Note: the PDK is modified. The flow below ran on ASAP7 with modified .lib files, in which the cells' delays, pin capacitances and power were randomly rescaled. The results are therefore not those of the original ASAP7. The other PDK files (.lef, .gds, wire RC) are unchanged.

==> config.mk <==
export PLATFORM = asap7
export DESIGN_NAME = shift_add_mult4
export DESIGN_NICKNAME = d
export VERILOG_FILES = /design/src/rtl/shift_add_mult4_pkg.sv /design/src/rtl/shift_add_mult4_add.sv /design/src/rtl/shift_add_mult4.sv
export SDC_FILE = /design/constraint.sdc
export NUM_CORES = 1
export LEC_CHECK = 0
export ABC_AREA = 0
export BUFFER_PORTS_ARGS = -buffer_cell BUFx2_ASAP7_75t_R
export CAP_MARGIN = 20
export CORE_ASPECT_RATIO = 0.75
export CORE_MARGIN = 1
export CORE_UTILIZATION = 60
export CORNER = TC
export CTS_CLUSTER_SIZE = 24
export DETAILED_ROUTE_END_ITERATION = 16
export PLACE_DENSITY = 0.91
export SLEW_MARGIN = 0
export SYNTH_ARGS = -nofsm -noshare
export SYNTH_HDL_FRONTEND = slang
export SYNTH_SLANG_ARGS = --single-unit
export TC_NLDM_LIB_FILES = /design/modified/asap7sc7p5t_AO_RVT_TT_nldm_211120.lib /design/modified/asap7sc7p5t_INVBUF_RVT_TT_nldm_220122.lib /design/modified/asap7sc7p5t_OA_RVT_TT_nldm_211120.lib /design/modified/asap7sc7p5t_SIMPLE_RVT_TT_nldm_211120.lib /design/modified/asap7sc7p5t_SEQ_RVT_TT_nldm_220123.lib
==> constraint.sdc <==
# times in ps, capacitances in fF
create_clock -name clk -period 910 [get_ports clk]
set_input_delay 136.5 -clock clk [delete_from_list [all_inputs] [get_ports clk]]
set_output_delay 136.5 -clock clk [all_outputs]
set_load 1 [all_outputs]
==> src/rtl/shift_add_mult4_pkg.sv <==
// shift_add_mult4_pkg: state encodings and iteration count for the shift-add multiplier
package shift_add_mult4_pkg;
  typedef enum logic [1:0] {
    ST_IDLE = 2'd0,
    ST_CALC = 2'd1,
    ST_DONE = 2'd2
  } state_t;
  localparam int ITER = 4;
endpackage

==> src/rtl/shift_add_mult4_add.sv <==
// add: 4-bit ripple-carry adder shared with the lab datapath
module add (
  input  logic       C_in,
  input  logic [3:0] A,
  input  logic [3:0] B,
  output logic [3:0] S,
  output logic       C4
);
  logic [4:0] c;
  assign c[0] = C_in;
  for (genvar i = 0; i < 4; i++) begin : g_bit
    assign S[i]   = A[i] ^ B[i] ^ c[i];
    assign c[i+1] = (A[i] & B[i]) | (c[i] & (A[i] ^ B[i]));
  end
  assign C4 = c[4];
endmodule

==> src/rtl/shift_add_mult4.sv <==
// shift_add_mult4: sequential 4x4 unsigned shift-and-add multiplier, one partial product per clock
module shift_add_mult4
  import shift_add_mult4_pkg::*;
(
  input  logic       clk,
  input  logic       rst_n,
  input  logic       start,
  input  logic [3:0] a,
  input  logic [3:0] b,
  output logic       busy,
  output logic       done,
  output logic [7:0] product
);
  state_t     state;
  logic [3:0] m, acc, q, s;
  logic [1:0] cnt;
  logic       c4;
  add u_add (
    .C_in(1'b0),
    .A   (acc),
    .B   (q[0] ? m : 4'h0),
    .S   (s),
    .C4  (c4)
  );
  assign busy = state != ST_IDLE;
  assign done = state == ST_DONE;
  always_ff @(posedge clk or negedge rst_n) begin
    if (!rst_n) begin
      state   <= ST_IDLE;
      m       <= '0;
      acc     <= '0;
      q       <= '0;
      cnt     <= '0;
      product <= '0;
    end else begin
      case (state)
        ST_IDLE: if (start) begin
          m     <= a;
          q     <= b;
          acc   <= '0;
          cnt   <= '0;
          state <= ST_CALC;
        end
        ST_CALC: begin
          // carry out lands in acc[3]; the shifted-out multiplier bit is consumed
          {acc, q} <= {c4, s, q[3:1]};
          cnt      <= cnt + 2'd1;
          if (cnt == 2'(ITER - 1)) begin
            product <= {c4, s, q[3:1]};
            state   <= ST_DONE;
          end
        end
        default: state <= ST_IDLE;
      endcase
    end
  end
endmodule

==> asap7_excerpts/config.mk <==
# Some lines of asap7/config.mk
# A value set with ?= is a default, which the design's own settings replace.
export DONT_USE_CELLS          = *x1p*_ASAP7* *xp*_ASAP7*
export DONT_USE_CELLS          += SDF* ICG*
export IO_PLACER_H             ?= M4
export IO_PLACER_V             ?= M5
export PLACE_DENSITY ?= 0.60
export MIN_ROUTING_LAYER       ?= M2
export MIN_CLK_ROUTING_LAYER   ?= M4
export MAX_ROUTING_LAYER       ?= M7
==> asap7_excerpts/tech.lef <==
# Some lines of asap7/lef/asap7_tech_1x_201209.lef
LAYER M2
  TYPE ROUTING ;
  DIRECTION HORIZONTAL ;
  WIDTH 0.018 ;
  PITCH 0.045 0.036 ;
END M2
LAYER M3
  TYPE ROUTING ;
  DIRECTION VERTICAL ;
  PITCH 0.036 ;
  WIDTH 0.018 ;
END M3
LAYER M4
  TYPE ROUTING ;
  DIRECTION HORIZONTAL ;
  PITCH 0.048 ;
  WIDTH 0.024 ;
END M4
LAYER M5
  TYPE ROUTING ;
  DIRECTION VERTICAL ;
  PITCH 0.048 ;
  WIDTH 0.024 ;
END M5
LAYER M6
  TYPE ROUTING ;
  DIRECTION HORIZONTAL ;
  PITCH 0.064 ;
  WIDTH 0.032 ;
END M6
LAYER M7
  TYPE ROUTING ;
  DIRECTION VERTICAL ;
  PITCH 0.064 ;
  WIDTH 0.032 ;
  TYPE ROUTING ;
  DIRECTION VERTICAL ;
END M7
# Some lines of asap7/lef/asap7sc7p5t_28_R_1x_220121a.lef
SITE asap7sc7p5t
  CLASS CORE ;
  SIZE 0.054 BY 0.270 ;
END asap7sc7p5t
==> asap7_excerpts/setRC.tcl <==
# Some lines of asap7/setRC.tcl
# Resistance in kohm and capacitance in fF, per um of wire. Final timing uses extracted values instead.
set_layer_rc -layer M2 -resistance 4.62311E-02 -capacitance 1.84542E-01
set_layer_rc -layer M3 -resistance 3.63251E-02 -capacitance 1.53955E-01
set_layer_rc -layer M4 -resistance 2.03083E-02 -capacitance 1.89434E-01
set_layer_rc -layer M5 -resistance 1.93005E-02 -capacitance 1.71593E-01
set_layer_rc -layer M6 -resistance 1.18619E-02 -capacitance 1.76146E-01
set_layer_rc -layer M7 -resistance 1.25311E-02 -capacitance 1.47030E-01
set_wire_rc -signal -resistance 3.23151E-02 -capacitance 1.73323E-01
set_wire_rc -clock -resistance 5.13971E-02 -capacitance 1.44549E-01
==> asap7_excerpts/modified/cells.lib <==
/* Modified .lib (not the original ASAP7 values) */
/* Excerpt of the modified library that the flow read. It holds, for a selection of cell families,
   the type with the most total area after synthesis (run 1). Some cells of the worst setup path
   after synthesis (run 1) are included. Some of that path's arcs have their delay table, with only
   the index points near the path's slews and loads. Where several tables fit an arc's edges, the
   slowest sets its delay; tables that set no delay on this path are left out. Further tables are
   examples, with their first few index points only. All files have the units and conditions of the
   first. Other cells, attributes and tables are omitted. */
/* /design/modified/asap7sc7p5t_AO_RVT_TT_nldm_211120.lib (modified) */
library (asap7sc7p5t_AO_RVT_TT_nldm_211120) {
  delay_model : table_lookup;
  capacitive_load_unit (1,ff);
  leakage_power_unit : "1pW";
  time_unit : "1ps";
  voltage_unit : "1V";
  nom_voltage : 0.7;
  lu_table_template (delay_template_7x7_x1) {
    variable_1 : input_net_transition;
    variable_2 : total_output_net_capacitance;
  }
  cell (AO21x1_ASAP7_75t_R) {
    area : 0.08748;
    leakage_power () {
      value : 132.253;
    }
    pin (Y) {
      direction : output;
      function : "(A1 * A2) + (B)";
      timing () {
        related_pin : "A1";
        timing_sense : positive_unate;
        timing_type : combinational;
        cell_rise (delay_template_7x7_x1) {
          index_1 ("5, 10, 20");
          index_2 ("0.72, 1.44, 2.88");
          values ( \
            "20.8673, 24.9631, 32.4054", \
            "22.2539, 26.3476, 33.7832", \
            "24.8009, 28.8989, 36.3496" \
          );
        }
      }
    }
    pin (A1) {
      direction : input;
      capacitance : 0.539344;
    }
    pin (A2) {
      direction : input;
      capacitance : 0.552919;
    }
    pin (B) {
      direction : input;
      capacitance : 0.553615;
    }
  }
}
/* /design/modified/asap7sc7p5t_INVBUF_RVT_TT_nldm_220122.lib (modified) */
library (asap7sc7p5t_INVBUF_RVT_TT_nldm_211120) {
  lu_table_template (delay_template_7x7_x1) {
    variable_1 : input_net_transition;
    variable_2 : total_output_net_capacitance;
  }
  power_lut_template (power_template_7x7_x1) {
    variable_1 : input_transition_time;
    variable_2 : total_output_net_capacitance;
  }
  cell (BUFx2_ASAP7_75t_R) {
    area : 0.0729;
    leakage_power () {
      value : 159.618;
    }
    pin (Y) {
      direction : output;
      function : "A";
      timing () {
        related_pin : "A";
        timing_sense : positive_unate;
        timing_type : combinational;
        cell_rise (delay_template_7x7_x1) {
          index_1 ("5, 10, 20, 40");
          index_2 ("1.44, 2.88, 5.76");
          values ( \
            "15.4252, 18.4452, 23.8874", \
            "17.0444, 20.001, 25.5428", \
            "19.9869, 22.9635, 28.3816", \
            "24.8662, 27.936, 33.4106" \
          );
        }
      }
      internal_power () {
        related_pin : "A";
        rise_power (power_template_7x7_x1) {
          index_1 ("5, 10, 20");
          index_2 ("1.44, 2.88, 5.76");
          values ( \
            "0.123393, 0.129294, 0.134622", \
            "0.120805, 0.126216, 0.13225", \
            "0.115418, 0.118872, 0.122747" \
          );
        }
      }
    }
    pin (A) {
      direction : input;
      capacitance : 0.42208;
    }
  }
  cell (INVx1_ASAP7_75t_R) {
    area : 0.04374;
    leakage_power () {
      value : 47.5777;
    }
    pin (Y) {
      direction : output;
      function : "!A";
      timing () {
        related_pin : "A";
        timing_sense : negative_unate;
        timing_type : combinational;
        cell_fall (delay_template_7x7_x1) {
          index_1 ("10, 20, 40");
          index_2 ("0.72, 1.44");
          values ( \
            "8.48432, 11.1756", \
            "11.1167, 14.7117", \
            "14.5959, 19.6049" \
          );
        }
      }
      internal_power () {
        related_pin : "A";
        rise_power (power_template_7x7_x1) {
          index_1 ("5, 10, 20");
          index_2 ("0.72, 1.44, 2.88");
          values ( \
            "0.0741614, 0.0761018, 0.0774127", \
            "0.0709046, 0.0727352, 0.0732958", \
            "0.0697626, 0.0709198, 0.0732201" \
          );
        }
      }
    }
    pin (A) {
      direction : input;
      capacitance : 0.483544;
    }
  }
}
/* /design/modified/asap7sc7p5t_OA_RVT_TT_nldm_211120.lib (modified) */
library (asap7sc7p5t_OA_RVT_TT_nldm_211120) {
  lu_table_template (delay_template_7x7_x1) {
    variable_1 : input_net_transition;
    variable_2 : total_output_net_capacitance;
  }
  cell (OA21x2_ASAP7_75t_R) {
    area : 0.10206;
    leakage_power () {
      value : 144.036;
    }
    pin (Y) {
      direction : output;
      function : "(A1 * B) + (A2 * B)";
      timing () {
        related_pin : "B";
        timing_sense : positive_unate;
        timing_type : combinational;
        when : "(A1 * !A2)";
        cell_rise (delay_template_7x7_x1) {
          index_1 ("5, 10");
          index_2 ("1.44, 2.88, 5.76");
          values ( \
            "25.2796, 29.5458, 36.9457", \
            "26.6146, 30.8787, 38.2946" \
          );
        }
      }
    }
    pin (A1) {
      direction : input;
      capacitance : 0.42156;
    }
    pin (A2) {
      direction : input;
      capacitance : 0.444517;
    }
    pin (B) {
      direction : input;
      capacitance : 0.435217;
    }
  }
}
/* /design/modified/asap7sc7p5t_SIMPLE_RVT_TT_nldm_211120.lib (modified) */
library (asap7sc7p5t_SIMPLE_RVT_TT_nldm_211120) {
  lu_table_template (delay_template_7x7_x1) {
    variable_1 : input_net_transition;
    variable_2 : total_output_net_capacitance;
  }
  cell (AND2x2_ASAP7_75t_R) {
    area : 0.08748;
    leakage_power () {
      value : 172.254;
    }
    pin (Y) {
      direction : output;
      function : "(A * B)";
      timing () {
        related_pin : "A";
        timing_sense : positive_unate;
        timing_type : combinational;
        cell_rise (delay_template_7x7_x1) {
          index_1 ("5, 10");
          index_2 ("1.44, 2.88, 5.76");
          values ( \
            "23.7421, 28.1202, 35.7266", \
            "25.2221, 29.5869, 37.2226" \
          );
        }
      }
    }
    pin (A) {
      direction : input;
      capacitance : 0.502659;
    }
    pin (B) {
      direction : input;
      capacitance : 0.547375;
    }
  }
  cell (FAx1_ASAP7_75t_R) {
    area : 0.20412;
    leakage_power () {
      value : 214.311;
    }
    pin (CON) {
      direction : output;
      function : "(!A * !B) + (!A * !CI) + (!B * !CI)";
      timing () {
        related_pin : "B";
        timing_sense : negative_unate;
        timing_type : combinational;
        when : "(A * !CI)";
        cell_fall (delay_template_7x7_x1) {
          index_1 ("40, 80");
          index_2 ("0.72, 1.44, 2.88");
          values ( \
            "31.1098, 36.9516, 47.1624", \
            "40.4958, 48.3372, 61.5241" \
          );
        }
      }
    }
    pin (SN) {
      direction : output;
      function : "(A * B * !CI) + (A * !B * CI) + (!A * B * CI) + (!A * !B * !CI)";
    }
    pin (A) {
      direction : input;
      capacitance : 1.31541;
    }
    pin (B) {
      direction : input;
      capacitance : 1.43763;
    }
    pin (CI) {
      direction : input;
      capacitance : 1.07601;
    }
  }
  cell (NAND2x1_ASAP7_75t_R) {
    area : 0.08748;
    leakage_power () {
      value : 144.152;
    }
    pin (Y) {
      direction : output;
      function : "(!A) + (!B)";
      timing () {
        related_pin : "A";
        timing_sense : negative_unate;
        timing_type : combinational;
        cell_rise (delay_template_7x7_x1) {
          index_1 ("5, 10");
          index_2 ("0.72, 1.44, 2.88");
          values ( \
            "14.2166, 18.2776, 26.1982", \
            "16.5667, 20.761, 28.6552" \
          );
        }
      }
    }
    pin (A) {
      direction : input;
      capacitance : 0.762441;
    }
    pin (B) {
      direction : input;
      capacitance : 0.762555;
    }
  }
  cell (NOR2x1_ASAP7_75t_R) {
    area : 0.08748;
    leakage_power () {
      value : 66.4709;
    }
    pin (Y) {
      direction : output;
      function : "(!A * !B)";
      timing () {
        related_pin : "A";
        timing_sense : negative_unate;
        timing_type : combinational;
        cell_rise (delay_template_7x7_x1) {
          index_1 ("5, 10");
          index_2 ("0.72, 1.44, 2.88");
          values ( \
            "10.8255, 14.098, 20.545", \
            "12.5793, 15.8777, 22.3581" \
          );
        }
      }
    }
    pin (A) {
      direction : input;
      capacitance : 0.741006;
    }
    pin (B) {
      direction : input;
      capacitance : 0.752713;
    }
  }
  cell (OR2x2_ASAP7_75t_R) {
    area : 0.08748;
    leakage_power () {
      value : 150.186;
    }
    pin (Y) {
      direction : output;
      function : "(A) + (B)";
      timing () {
        related_pin : "A";
        timing_sense : positive_unate;
        timing_type : combinational;
        cell_rise (delay_template_7x7_x1) {
          index_1 ("40, 80");
          index_2 ("1.44, 2.88");
          values ( \
            "31.3324, 34.9214", \
            "39.9572, 43.6698" \
          );
        }
      }
    }
    pin (A) {
      direction : input;
      capacitance : 0.395239;
    }
    pin (B) {
      direction : input;
      capacitance : 0.406196;
    }
  }
  cell (TIEHIx1_ASAP7_75t_R) {
    area : 0.04374;
    leakage_power () {
      value : 1.22757;
    }
    pin (H) {
      direction : output;
      function : "1";
    }
  }
}
/* /design/modified/asap7sc7p5t_SEQ_RVT_TT_nldm_220123.lib (modified) */
library (asap7sc7p5t_SEQ_RVT_TT_nldm_220123) {
  lu_table_template (delay_template_7x7) {
    variable_1 : input_net_transition;
    variable_2 : total_output_net_capacitance;
  }
  power_lut_template (passive_power_template_7x1) {
    variable_1 : input_transition_time;
  }
  cell (DFFASRHQNx1_ASAP7_75t_R) {
    area : 0.37908;
    leakage_power () {
      value : 259.7;
    }
    pin (QN) {
      direction : output;
      function : "IQN";
      timing () {
        related_pin : "CLK";
        timing_sense : non_unate;
        timing_type : rising_edge;
        cell_rise (delay_template_7x7) {
          index_1 ("5, 10, 20");
          index_2 ("0.72, 1.44");
          values ( \
            "49.2346, 54.2137", \
            "50.8903, 55.8678", \
            "54.1115, 59.1056" \
          );
        }
      }
    }
    pin (CLK) {
      direction : input;
      capacitance : 0.45827;
      internal_power () {
        when : "(!D * !RESETN * !SETN * !QN)";
        rise_power (passive_power_template_7x1) {
          index_1 ("5, 10, 20");
          values ( \
            "0.157538, 0.155824, 0.152945" \
          );
        }
      }
    }
    pin (D) {
      direction : input;
      capacitance : 0.556062;
    }
    pin (RESETN) {
      direction : input;
      capacitance : 0.732392;
    }
    pin (SETN) {
      direction : input;
      capacitance : 1.06866;
    }
    ff (IQN,IQNN) {
      clear : "!SETN";
      clocked_on : "CLK";
      next_state : "!D";
      preset : "!RESETN";
    }
  }
}
The following results are with the modified .lib, not the original.
Use of the excerpt's cells after synthesis (run 1):

Instances and area
* DFFASRHQNx1: number 24, area of all instances 9.098 sq um
* INVx1: number 24, area of all instances 1.050 sq um
* BUFx2: number 13, area of all instances 0.948 sq um
* OA21x2: number 9, area of all instances 0.919 sq um
* AO21x1: number 9, area of all instances 0.787 sq um
* NOR2x1: number 8, area of all instances 0.700 sq um
* FAx1: number 3, area of all instances 0.612 sq um
* AND2x2: number 5, area of all instances 0.437 sq um
* NAND2x1: number 5, area of all instances 0.437 sq um
* OR2x2: number 3, area of all instances 0.262 sq um
* TIEHIx1: number 1, area of all instances 0.044 sq um
* types not in the excerpt (15): number 26, area of all instances 2.741 sq um
* total: number 130, area of all instances 18.035 sq um

Worst setup path after synthesis (run 1), arc by arc:

OpenSTA, ideal clock, no wires.

* path kind: reg-to-reg
* launch clock arrival: 0.0 ps

Arcs
* DFFASRHQNx1: pins CLK -> QN, edge in and out rise -> rise, input slew 0.0 ps, load 0.42 fF, cell delay 45.5 ps, output arrival 45.5 ps
* BUFx2: pins A -> Y, edge in and out rise -> rise, input slew 15.5 ps, load 4.19 fF, cell delay 24.1 ps, output arrival 69.6 ps
* OR3x1: pins A -> Y, edge in and out rise -> rise, input slew 20.1 ps, load 1.79 fF, cell delay 23.4 ps, output arrival 93.1 ps
* INVx1: pins A -> Y, edge in and out rise -> fall, input slew 20.1 ps, load 1.44 fF, cell delay 14.7 ps, output arrival 107.8 ps
* FAx1: pins B -> CON, edge in and out fall -> rise, input slew 15.9 ps, load 0.48 fF, cell delay 26.1 ps, output arrival 133.9 ps
* INVx1: pins A -> Y, edge in and out rise -> fall, input slew 38.0 ps, load 1.08 fF, cell delay 16.6 ps, output arrival 150.6 ps
* FAx1: pins CI -> CON, edge in and out fall -> rise, input slew 18.1 ps, load 1.44 fF, cell delay 33.7 ps, output arrival 184.3 ps
* FAx1: pins B -> CON, edge in and out rise -> fall, input slew 54.2 ps, load 0.84 fF, cell delay 35.6 ps, output arrival 219.9 ps
* FAx1: pins CON -> SN, edge in and out fall -> rise, input slew 39.1 ps, load 0.84 fF, cell delay 26.6 ps, output arrival 246.5 ps
* OR2x2: pins A -> Y, edge in and out rise -> rise, input slew 48.5 ps, load 0.44 fF, cell delay 30.6 ps, output arrival 277.2 ps
* OA21x2: pins B -> Y, edge in and out rise -> rise, input slew 8.7 ps, load 0.42 fF, cell delay 23.2 ps, output arrival 300.4 ps
* BUFx2: pins A -> Y, edge in and out rise -> rise, input slew 9.3 ps, load 0.56 fF, cell delay 15.0 ps, output arrival 315.4 ps

* arrival time: 315.4 ps
* required time: 892.3 ps
* setup slack: 576.9 ps

The following results are with the modified .lib, not the original.
==> results_dict.tcl, run 1 <==
set metrics [dict create \
    io_buffers 20 \
    async_flop_share_pct 100 \
    end_kind "primary output" \
    ant_nets 0 \
    seq_area_frac_synth_pct 50.4 \
    die_h_um 6.75 \
    synth_cells 130 \
    synth_top_area_share_pct 50.4 \
    routabilityCongestion 0.510 \
    io_pins 21 \
    ys_warn_count 1 \
    start_util_pct 62.7 \
    postSynthAreaPerCell_um2 0.139 \
    area.growth.synth_to_final_pct 14.3 \
    critical_path_required_ps 774 \
    synth_ff_type "DFFASRHQNx1" \
    hold_path.class "register to register" \
    cts_tree "done" \
    drv_slew 0 \
    min_from "q[3]" \
    fin_util_pct 71.7 \
    synth.distinct_cells 26 \
    clk_path_buf_depth 2 \
    instances_no_fill 196 \
    synthTopCellsByCount "DFFASRHQNx1 (24), INVx1 (24), BUFx2 (13), AO21x1 (9), OA21x2 (9)" \
    syn_area_um2 18.0 \
    clock_latency_ps 45 \
    rsz0062_at_grt "no" \
    setup-tns-final_ps 0 \
    tightest_slew_ps 109 \
    cp_cell_sequence "INVx2, AND2x2, BUFx2" \
    dpl.cell_count 192 \
    hold_buffers 0 \
    critPathLaunchType "register" \
    timing.rr.end "product[6]" \
    period_needed_ps 358 \
    wl_per_cell_um 1.53 \
    diodes 0 \
    grt_pass1_wl_um 479 \
    hold_viol_final 0 \
    die_area_um2 56.2 \
    slowest_delay_ps 107 \
    hold_end "product[2]" \
    fill_cells 149 \
    relSlewSlack_pct 66.0 \
    grt_pass1_vias 1054 \
    layout.nets 177 \
    multiInputGateArea_um2 6.52 \
    r2r_start "q[0]" \
    crit_type "register to primary output" \
    via_per_inst 5.99 \
    hpwl_um 223 \
    cts_sinks 24 \
    path_buf_inv 2 \
    drv_cap 0 \
    clkTransAtPathRegs_ps 36 \
    cts_buffers 3 \
    critical_path_depth 3 \
    die_width_um 8.33 \
    hold_path_depth 1 \
    fmax_ghz 2.79 \
    cp.arrival_ps 222 \
    track_usage_pct 6.99 \
    vias 1174 \
    post-cts-setup-buffers 0 \
    num_rows 17 \
    ctsRootBufferMaster "BUFx2" \
    crit_family "flip-flops" \
    drive_gt1_share_pct 27.8 \
    grt_max_degree 25 \
    p_leak_nw 11.9 \
    grt_overflow 0 \
    status "complete, no violations" \
    synth-seq-cells 24 \
    drt-pass1-iter-count 2 \
    timing.final.crit_share_pct 39.4 \
    reg2reg_depth 8 \
    reg2reg_slack_ps 559 \
    synthTopCellsByArea "DFFASRHQNx1 (50%), INVx1 (5.8%), BUFx2 (5.3%), OA21x2 (5.1%), AO21x1 (4.4%)" \
    yosysTopAreaCell "DFFASRHQNx1" \
    post_cts_resized 0 \
    drc_errors 0 \
    crit_fanout 15 \
    drt-total-wl_um 299 \
    p_per_area_mw_per_mm2 5570 \
    htree_num_levels 1 \
    vdd_drop_max_mv 1.31 \
    final-setup-viol-count 0 \
    skew_ps 4.29 \
    core_area_um2 28.8 \
    seq_area_um2 9.10 \
    cp_slowest_cell "DFFASRHQNx1" \
    drt_iter0_drc 29 \
]
-- worst max-delay path by stage --
stage | startpoint | end | slack (ps)
after detailed placement | q[0] | product[6] | 564
after global routing | state[1] | done | 544
after floorplan | q[0] | product[6] | 577
after CTS | state[1] | done | 554
after global placement | q[0] | product[6] | 581
final | state[1] | done | 552
-- logic make-up (layout without fill, tap and decap cells) --
group | Yosys count | after routing | share of synthesized area [%]
AND/OR/NAND/NOR | 31 | 31 | 15.3
adder cells (fa/ha/maj) | 3 | 3 | 3.40
buffers and inverters | 41 | 50 | 13.2
AO/OA/AOI/OAI | 30 | 30 | 17.5
other | 1 | 24 | 0.243
flip-flops | 24 | 24 | 50.4
-- power by group --
group          switching [mW]  internal [mW]
combinational          0.0321         0.0267
sequential             0.0129         0.0307
clock                 0.00959        0.00277
total                  0.0545         0.0602
-- area by class of cell --
type                       instances  share of cell area, %
multi-input combinational         64                   31.6
clock inverter                     1                  0.424
tie                               24                   5.09
tap                               34                   4.81
clock buffer                       3                   1.06
inverter                          26                   5.80
timing repair buffer              20                   7.07
sequential                        24                   44.1
-- per-layer routing --
| metal | track usage (%) | up-vias | share of wire (%) | wire, um |
|---|---|---|---|---|
| M1 | - | 435 | - | - |
| M2 | 14.1 | 613 | 31 | 93 |
| M3 | 14.6 | 112 | 50 | 149 |
| M4 | 3.59 | 14 | 15 | 45 |
| M5 | 2.06 | 0 | 3.7 | 11 |
| M6 | 0 | 0 | 0 | 0 |
| M7 | 0 | - | 0 | 0 |
-- placed cells by master, fill, tap and decap left out, types with 2 or more instances in the layout --
| cell | synthesis | layout |
|---|---|---|
| AND2x2 | 5 | 5 |
| INVx4 | 1 | 2 |
| AOI21x1 | 3 | 3 |
| OA21x2 | 9 | 9 |
| INVx1 | 24 | 24 |
| TIEHIx1 | 1 | 24 |
| OAI21x1 | 2 | 2 |
| AO21x1 | 9 | 9 |
| OR2x2 | 3 | 3 |
| NAND2x1 | 5 | 5 |
| AND3x1 | 4 | 4 |
| FAx1 | 3 | 3 |
| DFFASRHQNx1 | 24 | 24 |
| NOR2x1 | 8 | 8 |
| BUFx2 | 13 | 23 |
| OR3x1 | 3 | 3 |
| AO32x1 | 4 | 4 |
-- flip-flops by register name (all words and copies together) (netlist names) --
name / cells
state: 2
acc: 4
product: 8
q: 4
cnt: 2
m: 4
-- per-stage QoR --
stage	setup WS, ps	total power [mW]	area (um^2)	hold slack (ps)
after floorplan	577	0.0980	19.0	60.4
after global placement	581	0.100	20.3	63.9
after detailed placement	564	0.102	20.3	63.9
after CTS	554	0.115	20.6	61.6
after global routing	544	0.120	20.6	63.5
final	552	0.115	20.6	60.8
Note: power is estimated with default switching activity, not from simulation.
==> run 2: changes to the inputs <==
CORE_UTILIZATION = 51   (was 60)
PLACE_DENSITY = 0.83   (was 0.91)
clock period = 325 ps   (was 910 ps; I/O delays follow)
The following results are with the modified .lib, not the original.
==> run 2 against run 1 <==
Effect of this change:
- flip-flop and latch count stayed put
- critical path depth is 5 higher
- total power grew to 2.9 times the previous value
- critical endpoint is now product[6]
==> results_dict.tcl, run 2 (synthesized netlist as in run 1, its figures left out) <==
set metrics [dict create \
    end_kind "register" \
    htree_num_levels 1 \
    ctsRootBufferMaster "BUFx2" \
    drv_slew 0 \
    pwr-share-seq_pct 33.2 \
    ant_nets 0 \
    power_switching_mw 0.154 \
    drv_cap 0 \
    layout.nets 187 \
    clkPwrFrac_pct 9.1 \
    hold_viol_final 0 \
    drt_iter0_drc 25 \
    instances_no_fill 207 \
    cts_buffers 3 \
    design_area_um2 21.5 \
    relSlewSlack_pct 69.3 \
    grt_overflow 0 \
    cts_tree "done" \
    cts_sinks 24 \
    wl_per_cell_um 1.40 \
    timing.final.crit_share_pct 98.0 \
    p_leak_nw 13.4 \
    netSwitchingFraction_pct 45.9 \
    drc_errors 0 \
    num_rows 18 \
    drive_gt1_share_pct 32.7 \
    cp.arrival_ps 346 \
    top_register "product" \
    die_h_um 7.15 \
    io_buffers 20 \
    hold_slack_ps 12.0 \
    track_usage_pct 6.24 \
    placed_cell_area_um2 20.7 \
    vias 1173 \
    setup-tns-final_ps 0 \
    vdd_drop_max_mv 3.49 \
    io_pins 21 \
    core_area_um2 33.1 \
    fill_cells 173 \
    hold_path.class "input pin to async pin" \
    critical_path_required_ps 353 \
    period_needed_ps 318 \
    largest_reg_flops 8 \
    layout_common_cells "DFFASRHQNx1 (24), TIEHIx1 (24), INVx1 (23), BUFx2 (23), BUFx3 (10)" \
    die_area_um2 63.4 \
    cp_cell_sequence "BUFx3, NOR2x2, FAx1, INVx1, FAx1, FAx1, OR2x2, OA21x2" \
    grt_max_degree 25 \
    p_int_mw 0.182 \
    drt-pass1-iter-count 3 \
    clk_path_buf_depth 2 \
    cp_slowest_cell "FAx1" \
    rsz0062_at_grt "yes" \
    skew_ps 3.90 \
    dpl.cell_count 198 \
    tightest_slew_ps 98.1 \
    crit_fanout 3 \
    area.growth.synth_to_final_pct 19.4 \
    multiInputGateArea_um2 6.58 \
    fmax_ghz 3.14 \
    critPathLaunchType "register" \
    clock_latency_ps 42 \
    grt_pass1_vias 1135 \
    grt_pass1_wl_um 497 \
    clkTransAtPathRegs_ps 32 \
    status "complete, no violations" \
    slowest_delay_ps 69 \
    pwr-share-comb_pct 57.7 \
    via_per_inst 5.67 \
    p_per_area_mw_per_mm2 15600 \
    seq_area_um2 9.10 \
    drt-total-wl_um 290 \
    routabilityCongestion 0.470 \
    hpwl_um 221 \
    final-setup-viol-count 0 \
    start_util_pct 54.5 \
    diodes 0 \
    crit_type "register to register" \
    die_width_um 8.87 \
    cpMostUsedCell "FAx1" \
]
run 2: cell types whose count changed in the layout (fill, tap and decap cells not counted):
cell,delta
NOR2x1,-1
BUFx3,+10
INVx2,+1
NOR2x2,+1
INVx1,-1
INVx4,-1
run 2: power by group through the flow:
| stage | Sequential [mW] | Clock (mW) | Combinational [mW] |
|---|---|---|---|
| after floorplan | 0.109 | 0 | 0.166 |
| after global placement | 0.112 | 0 | 0.176 |
| after detailed placement | 0.114 | 0 | 0.180 |
| after CTS | 0.111 | 0.0308 | 0.184 |
| after global routing | 0.114 | 0.0337 | 0.206 |
| final | 0.112 | 0.0306 | 0.194 |
run 2: worst max-delay path, delay by kind of cell (launching register included):
family	cells	cell delay (ps)
and+or+nand+nor	2	45
DFF	1	61
adders and majority gates	3	133
buffers and inverters	2	41
AOI/OAI and AO/OA	1	24
run 2: per-stage QoR:
stage	util, %	setup WS (ps)	total power, mW
after floorplan	-	0.379	0.275
after global placement	62.7	15.5	0.289
after detailed placement	62.7	-4.66	0.293
after CTS	63.8	1.52	0.326
after global routing	65.1	-0.122	0.354
final	65.1	6.54	0.336
run 2: what timing repair did:
item | in CTS | in global routing
setup buffers | 2 | 4
endpoints found under the setup margin | 1 | 1
resized for setup | 0 | 2
hold buffers | 0 | 0
pin swaps | 3 | 3
gates cloned | 0 | 0
run 2: area by class of cell:
cell class / count / share of cell area (%)
repair buffers: 30 / 10.8
flip-flops and latches: 24 / 42.2
inverters: 26 / 5.62
multi-input cells: 64 / 30.5
clock buffers: 3 / 1.02
tie cells: 24 / 4.87
well taps: 36 / 4.87
run 2: worst paths after layout:
path | start | end | slack, ps | cells past startpoint
min in group clk | a[3] | m[3] | 26 | 2
max in group asynchronous | rst_n | product[2] | 288 | 1
setup / recovery | q[0] | product[6] | 7 | 8
hold / removal | rst_n | product[0] | 12 | 1
setup reg to reg | q[0] | product[6] | 7 | 8
hold reg to reg | q[3] | product[2] | 62 | 1
run 2: layer usage:
metal  share of wire [%]  wire [um]  GRT usage, %
M7                     0          0             0
M2                    37        106          13.5
M4                   9.7         28          2.36
M5                   5.2         15          2.31
M6                     0          0             0
M3                    48        139          12.5
==> run 3: changes to the inputs <==
PLACE_DENSITY = unset   (was 0.83)
PLACE_DENSITY_LB_ADDON = 0.05   (was unset)
The following results are with the modified .lib, not the original.
==> run 3 against run 2 <==
Effect of this change:
- final cell count stayed put
- register-to-register slack better by 3 ps
- sequential share of layout area is 0.057 points higher
- clock skew is 0.79 ps higher
- fmax is 0.86% higher
- cell area is 0.14% lower
- die area stayed put
- worst hold slack worse by 1.3 ps
- highest routed layer unchanged
==> results_dict.tcl, run 3 (synthesized netlist as in run 1, its figures left out) <==
set metrics [dict create \
    status "complete, no violations" \
    wl_per_cell_um 1.46 \
    top_register "product" \
    vdd_drop_max_mv 3.36 \
    hold_viol_final 0 \
    hpwl_um 225 \
    fmax_ghz 3.17 \
    timing.final.crit_share_pct 97.2 \
    diodes 0 \
    fill_cells 203 \
    core_area_um2 33.1 \
    via_per_inst 5.69 \
    grt_overflow 0 \
    critical_path_required_ps 353 \
    vias 1178 \
    p_per_area_mw_per_mm2 15700 \
    drv_cap 0 \
    crit_type "register to register" \
    end_kind "register" \
    grt_max_degree 25 \
    rsz0062_at_grt "yes" \
    p_leak_nw 13.3 \
    start_util_pct 54.5 \
    drive_gt1_share_pct 32.7 \
    ctsRootBufferMaster "BUFx2" \
    routabilityCongestion 0.485 \
    htree_num_levels 1 \
    clk_path_buf_depth 2 \
    die_width_um 8.87 \
    dpl.cell_count 199 \
    drt_iter0_drc 40 \
    layout_common_cells "DFFASRHQNx1 (24), TIEHIx1 (24), INVx1 (23), BUFx2 (23)" \
    reg2reg_depth 8 \
    cp.arrival_ps 344 \
    die_area_um2 63.4 \
    design_area_um2 21.5 \
    wl_m2_um 114 \
    route.m4.wl_um 29 \
    drv_slew 0 \
    final-setup-viol-count 0 \
    drt-total-wl_um 303 \
    largest_reg_flops 8 \
    drt-pass1-iter-count 2 \
    period_needed_ps 316 \
    m3_length_um 149 \
    instances_no_fill 207 \
    cp_slowest_cell "FAx1" \
    critPathLaunchType "register" \
    fin_ws_ps 9.25 \
    ant_nets 0 \
    grt_pass1_vias 1135 \
    cpMostUsedCell "FAx1" \
    placed_cell_area_um2 20.8 \
    cp_cell_sequence "BUFx3, NOR2x2, FAx1, INVx1, FAx1, FAx1, OR2x2, OA21x2" \
    io_pins 21 \
    io_buffers 20 \
    slowest_delay_ps 69 \
    cts_buffers 3 \
    relSlewSlack_pct 68.1 \
    crit_fanout 4 \
    drc_errors 0 \
    hold_buffers 0 \
    cts_tree "done" \
    cts_sinks 24 \
    tightest_slew_ps 102 \
    clock_latency_ps 43 \
    track_usage_pct 6.43 \
    die_h_um 7.15 \
    hold_path.class "input pin to async pin" \
    skew_ps 4.69 \
    grt_pass1_wl_um 514 \
    area.growth.synth_to_final_pct 19.2 \
    preCtsSetupSlack_ps 5.19 \
    layout.nets 186 \
    clkTransAtPathRegs_ps 35 \
    num_rows 18 \
]
[run 3: final cells by class]
class	count	area [um^2]	share of cell area, %
clock inverter	1	0.0583	0.271
tap	36	1.05	4.88
multi-input combinational	64	6.58	30.6
tie	24	1.05	4.88
sequential	24	9.10	42.3
timing repair buffer	29	2.25	10.4
clock buffer	3	0.219	1.02
inverter	26	1.21	5.63
[run 3: final timing paths]
path | startpoint | end | slack, ps
worst min register to register | q[3] | product[2] | 65
worst max-delay path | q[0] | product[6] | 9
worst max register to register | q[0] | product[6] | 9
worst min-delay path | rst_n | state[0] | 11
min in group clk | a[1] | m[1] | 24
max in group asynchronous | rst_n | product[4] | 287
[run 3: critical path: cells and delay by family, from the launching register on]
family / cells / cell delay, ps
adders and majority gates: 3 / 131
buffers and inverters: 2 / 39
AOI/OAI and AO/OA: 1 / 25
DFF: 1 / 61
and+or+nand+nor: 2 / 44
[run 3: what timing repair did]
item                                    4_1_cts  5_1_grt
resized for setup                             0        2
endpoints found under the setup margin        0        2
setup buffers                                 0        4
[run 3: power by group]
group          switching (mW)  internal (mW)  total (mW)
Sequential             0.0260         0.0861       0.112
Combinational           0.104         0.0883       0.193
Clock                  0.0249        0.00734      0.0322
Total                   0.155          0.182       0.337
[run 3: per-layer routing]
metal | share of wire (%) | up-vias | track usage, %
M7 | 0 | - | 0
M6 | 0 | 0 | 0
M5 | 3.3 | 0 | 1.40
M4 | 9.6 | 15 | 3.15
M3 | 49 | 61 | 12.8
M2 | 38 | 649 | 14.2
M1 | - | 453 | -
[run 3: stage by stage]
| stage | TNS, ps | hold slack [ps] | total power [mW] | utilization (%) |
|---|---|---|---|---|
| 3_3_place_gp | 0 | 63.8 | 0.295 | 62.9 |
| 2_1_floorplan | 0 | 28.4 | 0.275 | - |
| 5_1_grt | -2.60 | 11.4 | 0.357 | 65.0 |
| 6_report | 0 | 10.7 | 0.337 | 65.0 |
| 4_1_cts | 0 | 12.0 | 0.330 | 63.8 |
| 3_5_place_dp | 0 | 64.9 | 0.298 | 62.9 |
